### src/rtl/duv_mux_rr.sv
// duv_mux_rr: N-channel, W-bit registered selector with valid/ready handshakes,
// fixed-select or round-robin arbitration. Optional packet lock: DUV_MUX_PKT_LOCK_EN.

module duv_mux_rr_lane #(
  parameter int W    = 4,
  parameter int SELW = 2,
  parameter int IDX  = 0
) (
  input  logic            can_accept,
  input  logic            grant_vld,
  input  logic [SELW-1:0] grant,
  input  logic [W-1:0]    data,
  output logic            ready,
  output logic [W-1:0]    data_sel
);
  assign ready    = can_accept & grant_vld & (grant == SELW'(IDX));
  assign data_sel = ready ? data : '0;
endmodule

module duv_mux_rr #(
  parameter  int W    = 4,
  parameter  int N    = 4,
  localparam int SELW = $clog2(N)
) (
  input  logic            clk,
  input  logic            reset,
  input  logic            mode,
  input  logic [SELW-1:0] sel,
  input  logic [N-1:0]    in_valid,
  input  logic [N*W-1:0]  in_data,
`ifdef DUV_MUX_PKT_LOCK_EN
  input  logic [N-1:0]    in_last,
`endif
  output logic [N-1:0]    in_ready,
  output logic            out_valid,
  output logic [W-1:0]    out_data,
  output logic [SELW-1:0] out_ch,
  input  logic            out_ready
);

  logic [N-1:0][W-1:0] lane_data, lane_sel;
  logic [SELW-1:0]     ptr, grant;
  logic                grant_vld, can_accept, accept;
  logic [W-1:0]        mux_data;

  assign lane_data = in_data;
  // Gating with reset keeps in_ready low and blocks any accept in the reset cycle.
  assign can_accept = ~reset & (~out_valid | out_ready);
  assign accept     = can_accept & grant_vld;

`ifdef DUV_MUX_PKT_LOCK_EN
  logic            locked;
  logic [SELW-1:0] lock_ch;

  always_ff @(posedge clk) begin
    if (reset || !mode) begin
      locked  <= 1'b0;
      lock_ch <= '0;
    end else if (accept) begin
      locked  <= ~in_last[grant];
      lock_ch <= grant;
    end
  end
`endif

  always_comb begin
    logic [SELW-1:0] idx;
    grant_vld = 1'b0;
    grant     = '0;
    idx       = '0;
    if (!mode) begin
      if (int'(sel) < N) begin
        grant     = sel;
        grant_vld = in_valid[sel];
      end
    end
`ifdef DUV_MUX_PKT_LOCK_EN
    else if (locked) begin
      grant     = lock_ch;
      grant_vld = in_valid[lock_ch];
    end
`endif
    else begin
      // Scan far-to-near so the channel closest after ptr is the last writer.
      for (int k = N; k >= 1; k--) begin
        idx = SELW'((int'(ptr) + k) % N);
        if (in_valid[idx]) begin
          grant     = idx;
          grant_vld = 1'b1;
        end
      end
    end
  end

  for (genvar i = 0; i < N; i++) begin : g_lane
    duv_mux_rr_lane #(.W(W), .SELW(SELW), .IDX(i)) u_lane (
      .can_accept (can_accept),
      .grant_vld  (grant_vld),
      .grant      (grant),
      .data       (lane_data[i]),
      .ready      (in_ready[i]),
      .data_sel   (lane_sel[i])
    );
  end

  always_comb begin
    mux_data = '0;
    for (int i = 0; i < N; i++) mux_data |= lane_sel[i];
  end

  always_ff @(posedge clk) begin
    if (reset) begin
      out_valid <= 1'b0;
      out_data  <= '0;
      out_ch    <= '0;
      ptr       <= SELW'(N - 1);
    end else if (accept) begin
      out_valid <= 1'b1;
      out_data  <= mux_data;
      out_ch    <= grant;
      if (mode) ptr <= grant;
    end else if (out_ready) begin
      out_valid <= 1'b0;
    end
  end

endmodule
### config.mk
export PLATFORM = asap7
export DESIGN_NAME = duv_mux_rr
export DESIGN_NICKNAME = d
export VERILOG_FILES = /design/src/rtl/duv_mux_rr.sv
export SDC_FILE = /design/constraint.sdc
export NUM_CORES = 1
export LEC_CHECK = 0
export ABC_AREA = 1
export BUFFER_PORTS_ARGS = -buffer_cell BUFx2_ASAP7_75t_R
export CAP_MARGIN = 0
export CORE_ASPECT_RATIO = 2
export CORE_MARGIN = 3
export CORE_UTILIZATION = 45
export CORNER = TC
export DETAILED_ROUTE_END_ITERATION = 7
export PLACE_DENSITY = 0.69
export SLEW_MARGIN = 20
export SYNTH_ARGS = -nofsm -noshare
export SYNTH_HDL_FRONTEND = slang
export SYNTH_SLANG_ARGS = --single-unit
### constraint.sdc
# times in ps, capacitances in fF
create_clock -name clk -period 720 [get_ports clk]
set_input_delay 72 -clock clk [delete_from_list [all_inputs] [get_ports clk]]
set_output_delay 72 -clock clk [all_outputs]
set_load 3 [all_outputs]
==> out/results.ini, run 1 <==
[run_status]
status = finished clean

[timing]
slew_violations = 0
tns_ps = 0
max_slew_margin_pct = 52.98
rsz0062_at_grt = no
tightest_slew_ps = 150.5
fin_worst_skew_ps = 2.135
setup_violations = 0
fin_crit_sh_pct = 65.79
final.min_clock_period_ps = 473.7
timing.hold.ws_ps = 55.36
finalHoldViolations = 0
max_freq_mhz = 2111

[critical_path]
worstPathMaxFanout = 13
startpoint_type = register
critPathArrivalTime_ps = 402
r2r_cells = 11
cp-end-kind = output pin
worst_ep_required_time_ps = 648
path_class = register to output pin

[final_layout]
areaGrowthSynthToFinish_pct = 25.51
drive_above_1_share_pct = 35.52
fin_nets = 210
num-fill-cells = 218
diodes = 0

[clock_tree]
cts.sinks = 9
cts_setup_buffers = 0
cts_made_buffers = 3
cts-resized-gates = 0
path_clk_slew_ps = 18
cts_root_buf = BUFx2
cts_htree_levels = 1
cts_tree = built
cts_hold_buf = 0
clkLatencyLatePin_ps = 39
cts_max_path_buffers = 2

[synthesis]
synth.avg_cell_area_um2 = 0.1051
postSynthNetCount = 175
yosysSeqAreaShare_pct = 16.76
syn_inst = 149
synthTopCellsByArea = DFFHQNx1 (17%), OAI21x1 (13%), AOI21x1 (12%)
ys_ff_latch = 9
yosys.area.top_type = DFFHQNx1
yosys_warnings = 1
yosys.area.top_type_share_pct = 16.76
synth.distinct_cells = 26
syn_area_um2 = 15.66

[die]
coreArea_um2 = 33.24
ioPinCount = 37
rows = 30
die_x_um = 10.17
die_y_um = 14.34
start_util_pct = 47.11
dieArea_um2 = 145.9

[worst_hold_path]
hp-class = input port to register
hold_depth = 3

[grt]
grt_pass1_vias = 1345
overflow = 0
grt_pass1_wl_um = 659
grt_max_degree = 14
grt.total_usage_pct = 3.670

[routing]
ant_nets = 0
num_vias = 1241
firstDrtPassIters = 2
detail_route.wl_per_cell_um = 1.741
drt_iter0_drc = 47
drt_wl_total_um = 423
drc_errors = 0
vias_per_cell = 5.107

[power]
ir_drop_uv = 882.2
leakage_nw = 14.34
power_density_nw_per_um2 = 3082

[placed_design]
place_hpwl_um = 393.2
gp_congestion = 0.5516
io_buffers = 36

[job]
maxCapViolations = 0

==> through the flow <==
stage                     util, %  setup slack (ps)  instance area, um^2   power (W)  instances
after floorplan                 -             354.3                15.66  0.00004425        149
after global placement      58.25             301.4                19.36  0.00005009        239
after detailed placement    58.25             291.4                19.36  0.00005051        239
after CTS                   59.12             245.6                19.65  0.00006102        243
after global routing        59.12             228.5                19.65  0.00006326        243
final                       59.12             246.3                19.65  0.00006057        243
==> cell usage after synthesis, drive strengths merged <==
cell	count
INV	35
NOR2	19
OAI21	17
AOI21	16
AO21	10
NAND2	10
DFFHQN	9
AND2	7
BUF	6
AND3	5
NOR3	4
OA21	4
AOI211	2
NAND3	1
OA211	1
OR2	1
XNOR2	1
XOR2	1
==> worst paths after layout <==
check | slack, ps | endpoint | from
worst max-delay path | 246 | in_ready[1] | ptr[0]
worst min-delay path | 55 | out_data[1] | in_data[5]
worst max register to register | 331 | out_data[0] | ptr[0]
worst min register to register | 66 | out_data[3] | out_data[3]
==> where the power goes <==
| part | internal (W) | switching (W) |
|---|---|---|
| Clock | 0.00000561 | 0.00000522 |
| Sequential | 0.0000167 | 0.00000161 |
| Combinational | 0.0000122 | 0.0000193 |
==> flip-flops by register name, summed over array words and instances, names as in the netlist <==
| name | flops |
|---|---|
| out_valid | 1 |
| ptr | 2 |
| out_ch | 2 |
| out_data | 4 |
==> routing by layer <==
metal  global-route usage [%]  routed length [um]  vias up
M7                          0                   0        -
M6                          0                   0        0
M5                      2.661                  40        0
M4                      1.837                  47       20
M3                      8.097                 221       52
M2                      5.185                 114      633
M1                          -                   -      536
==> cell type report <==
type	instances	area, um^2	area share, %
Tap cell	60	1.750	8.902
Clock buffer	4	0.2916	1.484
Inverter	35	1.604	8.160
Sequential cell	9	2.624	13.35
Multi-Input combinational cell	99	10.76	54.75
Timing Repair Buffer	36	2.624	13.35
==> placed cells by master (no fill, tap or decap) <==
master	instances
OA21x2	4
OA211x2	1
AOI21x1	16
OR2x2	1
INVx1	31
INVx3	1
NAND2x2	4
DFFHQNx1	9
AO21x1	9
XOR2x2	1
NOR2x2	1
AOI211x1	2
NOR3x1	4
NAND2x1	6
AND2x2	6
AO21x2	1
AND2x4	1
AND3x1	5
XNOR2x2	1
INVx2	3
NAND3x1	1
OAI21x1	17
NOR2x1	18
BUFx2	40
==> cells by family after synthesis <==
logic type	count (synthesis)	synth area share (%)
buf+inv	41	14.53
xor+xnor	2	2.048
compound gates	50	35.85
simple gates	47	30.82
flops	9	16.76
==> worst max-delay path, cell delays in order (launching register included) <==
cell      delay [ps]
DFFHQNx1         107
INVx2             36
NAND2x1           23
AOI21x1           23
NOR2x1            21
NAND2x1           21
AND2x2            24
OAI21x1           20
NAND3x1           28
NOR2x2            25
BUFx2             30
Power figures use the tool's default switching activity.
==> inputs of run 2 (changes only) <==
ABC_AREA = 0   (was 1)
CORE_ASPECT_RATIO = unset   (was 2)
CORE_UTILIZATION = 43   (was 45)
PLACE_DENSITY = 0.73   (was 0.69)
clock period = 428 ps   (was 720 ps; I/O delays follow)
==> run 2 against run 1 <==
Sequential power increased by 62%. Global-route usage decreased by 0.62 points. Largest cell class unchanged. Clock power increased by 72%. Critical path type unchanged.
==> out/results.ini, run 2 <==
[routing]
num_vias = 945  ; -24%
drt_iter0_drc = 32  ; -32%
vias_per_cell = 5.727  ; +12%
ant_nets = 0  ; unchanged
drt_wl_total_um = 310  ; -27%
firstDrtPassIters = 3  ; +1
detail_route.wl_per_cell_um = 1.879  ; +7.9%
drc_errors = 0  ; unchanged

[clock_tree]
cts_hold_buf = 0  ; unchanged
path_clk_slew_ps = 20  ; +3 ps
cts_made_buffers = 3  ; unchanged
cts_setup_buffers = 0  ; unchanged
cts_root_buf = BUFx2
cts_tree = built
cts_htree_levels = 1  ; unchanged
cts_max_path_buffers = 2  ; unchanged
cts.sinks = 9  ; unchanged
clkLatencyLatePin_ps = 40  ; about the same
cts-resized-gates = 0  ; unchanged

[critical_path]
startpoint_type = register
critical_path.endpoint = in_ready[2]
worstPathMaxFanout = 13  ; unchanged
critPathArrivalTime_ps = 303  ; -99 ps
path_class = register to output pin
crit_start = ptr[0]
r2r_cells = 6  ; -5
reg2reg_slack_ps = 144  ; -186 ps
cp-end-kind = output pin
worst_ep_required_time_ps = 385  ; -263 ps
reg2reg_from = ptr[0]
worstReg2RegEnd = out_data[1]

[die]
start_util_pct = 48.13  ; +1.0 points
ioPinCount = 37  ; unchanged
coreArea_um2 = 23.05  ; -31%
die_x_um = 11.08  ; +8.9%
rows = 17  ; -43%
die_y_um = 11.08  ; -23%
dieArea_um2 = 122.7  ; -16%

[placed_design]
io_buffers = 36  ; unchanged
gp_congestion = 0.4710  ; -15%
place_hpwl_um = 276.1  ; -30%

[synthesis]
yosys.area.top_type = DFFHQNx1
syn_area_um2 = 11.10  ; -29%
yosys_warnings = 1  ; unchanged
yosysMostFrequentCell = INVx1
synth_comb_area_leader = simple AND/OR/NAND/NOR gates
synth_async_sr_flop_share_pct = 0  ; unchanged
synthSimpleGateAreaFrac_pct = 33.25  ; +2.4 points
synthXorXnorAreaFrac_pct = 0  ; -2.0 points
ys_ff_latch = 9  ; unchanged
synth-compound-area-share_pct = 32.06  ; -3.8 points
yosys.area.top_type_share_pct = 23.65  ; +6.9 points
synthTopCellsByCount = INVx1 (15), AND2x2 (11), AO221x1 (9), DFFHQNx1 (9), OA21x2 (7)
postSynthNetCount = 124  ; -29%
syn_inst = 98  ; -34%
synthTopCellsByArea = DFFHQNx1 (24%), AO221x1 (12%), AND2x2 (8.7%)
yosysSeqAreaShare_pct = 23.65  ; +6.9 points
synth.avg_cell_area_um2 = 0.1132  ; +7.7%
synth.distinct_cells = 24  ; -7.7%
synthFlopType = DFFHQNx1
synthAdderAreaFrac_pct = 0  ; unchanged

[grt]
overflow = 0  ; unchanged
grt_max_degree = 14  ; unchanged
grt.total_usage_pct = 3.052  ; -0.62 points
grt_pass1_wl_um = 471  ; -29%
grt_pass1_vias = 934  ; -31%

[power]
ir_drop_uv = 2766  ; +210%
fin_total_pwr_w = 0.00007967  ; +32%
power_density_nw_per_um2 = 5520  ; +79%
leakage_nw = 11.40  ; -20%

[final_layout]
layout_commonest_cell = BUFx2
areaGrowthSynthToFinish_pct = 30.10
regMostFlops = out_data
largest_reg_flops = 4  ; unchanged
multi_input_area_um2 = 7.246  ; -33%
reg_top3 = out_data x4, out_ch x2, ptr x2
drive_above_1_share_pct = 57.25  ; +22 points
register_area_um2 = 2.624  ; unchanged
num-fill-cells = 145  ; -33%
diodes = 0  ; unchanged
fin_nets = 158  ; -25%
post-route-util_pct = 62.62  ; +3.5 points
final_cell_mix = BUFx2 (40), INVx1 (15), AND2x2 (11), AO221x1 (9), DFFHQNx1 (9)

[worst_hold_path]
hp-class = input port to register

[timing]
final.min_clock_period_ps = 345.5
finalHoldViolations = 0  ; unchanged
max_freq_mhz = 2894
fin_worst_skew_ps = 3.147  ; +1.013 ps
max_slew_margin_pct = 73.42  ; +20 points
tns_ps = 0  ; unchanged
setup_violations = 0  ; unchanged
slew_violations = 0  ; unchanged
rsz0062_at_grt = no
tightest_slew_ps = 85.04  ; -65.42 ps
fin_crit_sh_pct = 80.72

[run_status]
status = finished clean

[job]
maxCapViolations = 0  ; unchanged

run 2: worst min-delay path by stage:
stage	end	from	cells past startpoint	slack, ps
3_5_place_dp	ptr[0]	reset	2	74
5_1_grt	ptr[0]	reset	2	28
2_1_floorplan	ptr[0]	reset	1	53
3_3_place_gp	ptr[0]	reset	2	74
4_1_cts	ptr[0]	reset	2	28
6_report	ptr[0]	reset	2	28
run 2: layout make-up:
class / instances / area share (%)
repair buffers: 36 / 18.18
clock buffers: 4 / 2.020
well taps: 34 / 6.869
inverters: 15 / 4.545
flip-flops and latches: 9 / 18.18
multi-input cells: 67 / 50.20
run 2: report_power, final:
part | internal (W) | leakage, nW | switching (W)
Combinational | 0.0000156 | 9.11 | 0.0000159
Sequential | 0.0000282 | 2.02 | 0.00000137
Clock | 0.00000944 | 0.273 | 0.00000913
run 2: kinds of logic (layout without fill, tap and decap cells):
logic type | after synthesis | in the layout
AO/OA/AOI/OAI | 28 | 28
buffers and inverters | 22 | 55
flip-flops | 9 | 9
AND/OR/NAND/NOR | 39 | 39
run 2: metrics by stage:
step	worst slack, ps	hold WS [ps]	instances	instance area [um^2]
after detailed placement	123.4	73.83	161	14.14
after global placement	124.4	73.76	161	14.14
after CTS	81.28	28.02	165	14.43
final	82.50	28.46	165	14.43
after global routing	70.19	27.63	165	14.43
after floorplan	146.6	53.47	98	11.10
run 2: layer usage:
layer	GRT usage, %	share of wire (%)	wire [um]	vias to the layer above
M7	0	0	0	-
M6	0	0	0	0
M5	2.750	12	36	0
M4	3.150	22	67	16
M3	4.084	33	101	57
M2	5.577	34	105	466
M1	-	-	-	406
run 2: worst max-delay path, cell delays in order (launching register included):
cell,delay [ps]
DFFHQNx1,71
NAND2x1,21
OA211x2,28
OA21x2,26
AO21x1,54
AND3x1,37
BUFx2,24
==> inputs of run 3 (changes only) <==
ABC_AREA = 1   (was 0)
CORE_ASPECT_RATIO = 2   (was unset)
CORE_UTILIZATION = 45   (was 43)
PLACE_DENSITY = 0.72   (was 0.73)
clock period = 280 ps   (was 428 ps; I/O delays follow)
==> run 3 against run 2 <==
The flow now finishes with violations (setup timing). Register-to-register slack worse by 220 ps. Sequential share of layout area is 6.7 points lower. Final area is 59% higher. Non-clock buffer count is 32 higher. Global-route usage is 0.68 points higher. Utilization is 6.6 points higher. Sequential power is 53% higher. Final cell count is 67% higher. Worst hold slack worse by 17 ps. Worst setup slack worse by 160 ps. Clock-buffer cell count stayed put. Power is 120% higher. Critical endpoint is now in_ready[1]. Largest power group unchanged.
==> out/results.ini, run 3 (synthesized netlist as in run 1, its figures left out) <==
[run_status]
status = complete, but fails checks
violations = setup timing

[timing]
setup_violations = 11  ; +11
worst_slack_ps = -80.77  ; -163.3 ps
max_freq_mhz = 2772
rsz0062_at_grt = yes
max_slew_margin_pct = 84.64  ; +11 points
tightest_slew_ps = 49.14  ; -35.90 ps
slew_violations = 0  ; unchanged
fin_crit_sh_pct = 128.8
fin_worst_skew_ps = 1.947  ; -1.200 ps
finalHoldViolations = 0  ; unchanged
final.min_clock_period_ps = 360.8

[clock_tree]
cts_htree_levels = 1  ; unchanged
clkLatencyLatePin_ps = 38  ; about the same
cts_hold_buf = 0  ; unchanged
path_clk_slew_ps = 18  ; -2 ps
cts_made_buffers = 3  ; unchanged
cts_max_path_buffers = 2  ; unchanged
cts.sinks = 9  ; unchanged
cts_root_buf = BUFx2
cts_tree = built

[routing]
ant_nets = 0  ; unchanged
drt_wl_total_um = 441  ; +42%
vias_per_cell = 5.073  ; -11%
wl_m3_um = 239  ; +140%
m2_length_um = 114  ; +8.6%
detail_route.wl_per_cell_um = 1.604  ; -15%
drc_errors = 0  ; unchanged
firstDrtPassIters = 2  ; -1
num_vias = 1395  ; +48%
drt_iter0_drc = 12  ; -63%
wl_m4_um = 46  ; -31%

[final_layout]
diodes = 0  ; unchanged
num-fill-cells = 193  ; +33%
areaGrowthSynthToFinish_pct = 47.02
layout_commonest_cell = BUFx2
final_cells = 275  ; +67%
final_cell_mix = BUFx2 (36), INVx1 (30), BUFx3 (29), NOR2x1 (18), OAI21x1 (17)
largest_reg_flops = 4  ; unchanged
fin_area_um2 = 23.02  ; +59%
drive_above_1_share_pct = 46.51  ; -11 points
post-route-util_pct = 69.25  ; +6.6 points
reg_top3 = out_data x4, out_ch x2, ptr x2
regMostFlops = out_data
fin_nets = 242  ; +53%

[critical_path]
crit_family = simple AND/OR/NAND/NOR gates
path_class = register to output pin
reg2reg_from = ptr[0]
cp-end-kind = output pin
crit_path_cell_trace = BUFx6f -> XNOR2x2 -> OAI21x1 -> NAND2x1 -> NAND2x1 -> AND2x2 -> OAI21x1 -> NAND3x1 -> NOR2x2 -> BUFx6f
startpoint_type = register
reg2reg_slack_ps = -76  ; -220 ps
worstReg2RegEnd = out_data[0]
cpPeakStageDelay_ps = 66  ; -5 ps
worst_ep_required_time_ps = 252  ; -133 ps
crit_path_top_delay_cell = DFFHQNx2
critPathArrivalTime_ps = 333  ; +30 ps
worstPathMaxFanout = 8  ; -5
path_buf_inv = 2  ; +1
r2r_cells = 14  ; +8

[placed_design]
dpl_cell_area_um2 = 21.80  ; +54%
dpl_worst_slack_ps = -48.87  ; -172.2 ps
gp_congestion = 0.5419  ; +15%
dpl.cell_count = 264  ; +64%
place_hpwl_um = 407.3  ; +48%
io_buffers = 36  ; unchanged

[grt]
busiest_layer = M3
use_m4_pct = 1.808  ; -1.3 points
overflow = 0  ; unchanged
grt_max_degree = 9  ; -5
grt_pass1_wl_um = 684  ; +45%
grt.total_usage_pct = 3.731  ; +0.68 points
grt_pass1_vias = 1493  ; +60%
grt_use_m3_pct = 8.740  ; +4.7 points
m2_usage_pct = 4.895  ; -0.68 points

[worst_hold_path]
hold_depth = 3  ; +1
holdPathEnd = out_data[3]
hp-class = input port to register
min_from = in_data[7]

[power]
swShare_pct = 40.10  ; +6.9 points
leakage_nw = 20.15  ; +77%
p_switching_w = 0.00007127  ; +170%
seqPwrFrac_pct = 25.5  ; -12 points
cell_internal_pwr_w = 0.0001064  ; +100%
ir_drop_uv = 2943  ; +6.4%
fin_total_pwr_w = 0.0001777  ; +120%
power_density_nw_per_um2 = 7720  ; +40%
clkPwrFrac_pct = 15.6  ; -7.7 points
combPwrFrac_pct = 58.9  ; +19 points

[die]
die_y_um = 14.34  ; +29%
start_util_pct = 47.11  ; -1.0 points
die_x_um = 10.17  ; -8.2%
rows = 30  ; +13
dieArea_um2 = 145.9  ; +19%
ioPinCount = 37  ; unchanged
coreArea_um2 = 33.24  ; +44%

[job]
maxCapViolations = 0  ; unchanged

## run 3: cell count changes in the layout (fill, tap and decap cells not counted), sizes merged, moves of 5 or more
cell,previous run,this run
BUF,40,72
AOI21,0,16
OR2,6,1
INV,15,35
NOR2,4,19
OAI21,0,17
AO21,4,10
AO221,9,0
## run 3: worst reg2reg max path: stages, from the launching register on
cell,delay [ps]
DFFHQNx2,69
BUFx6f,30
XNOR2x2,37
OAI21x1,15
NAND2x1,19
NAND2x1,14
AND2x2,23
OAI21x1,24
NAND3x1,23
NOR2x2,16
BUFx3,20
BUFx6f,16
BUFx6f,16
AOI21x1,9
AOI21x1,12
## run 3: how the worst max path moves through the flow
stage / start / end / depth (start not counted)
finish: ptr[0] / in_ready[1] / 10
global route: ptr[0] / in_ready[1] / 10
CTS: ptr[0] / in_ready[1] / 10
detailed placement: ptr[0] / out_data[2] / 12
global placement: ptr[0] / out_data[2] / 12
floorplan: ptr[0] / out_data[0] / 12
## run 3: stage by stage
step / setup TNS, ps / hold slack [ps]
after floorplan: -277.9 / 36.30
after global placement: -376.4 / 54.95
after detailed placement: -410.3 / 55.37
after CTS: -615.1 / 11.32
after global routing: -760.1 / 12.71
final: -649.3 / 11.49
## run 3: area by class of cell
class	instances	area (um^2)	share of cell area (%)
Multi-Input combinational cell	99	10.82	46.99
Timing Repair Buffer	68	5.890	25.59
Clock buffer	4	0.2916	1.267
Inverter	35	1.633	7.093
Tap cell	60	1.750	7.600
Sequential cell	9	2.639	11.46
## run 3: per-layer routing
metal	vias to the layer above	part of all wire [%]
M2	724	26
M4	22	10
M3	49	54
M7	-	0
M5	0	9.3
M6	0	0
M1	600	-
## run 3: power by group through the flow
stage / logic, W / clock network, W / registers (W)
6_report: 0.000105 / 0.0000276 / 0.0000454
3_5_place_dp: 0.0000989 / 0 / 0.0000466
3_3_place_gp: 0.0000978 / 0 / 0.0000466
4_1_cts: 0.000103 / 0.0000277 / 0.0000454
5_1_grt: 0.000110 / 0.0000288 / 0.0000456
2_1_floorplan: 0.0000683 / 0 / 0.0000468
## run 3: timing repair
action,in CTS,in global routing
endpoints found under the setup margin,10,11
pin swaps,18,5
gates resized for setup,7,3
setup buffers,5,3
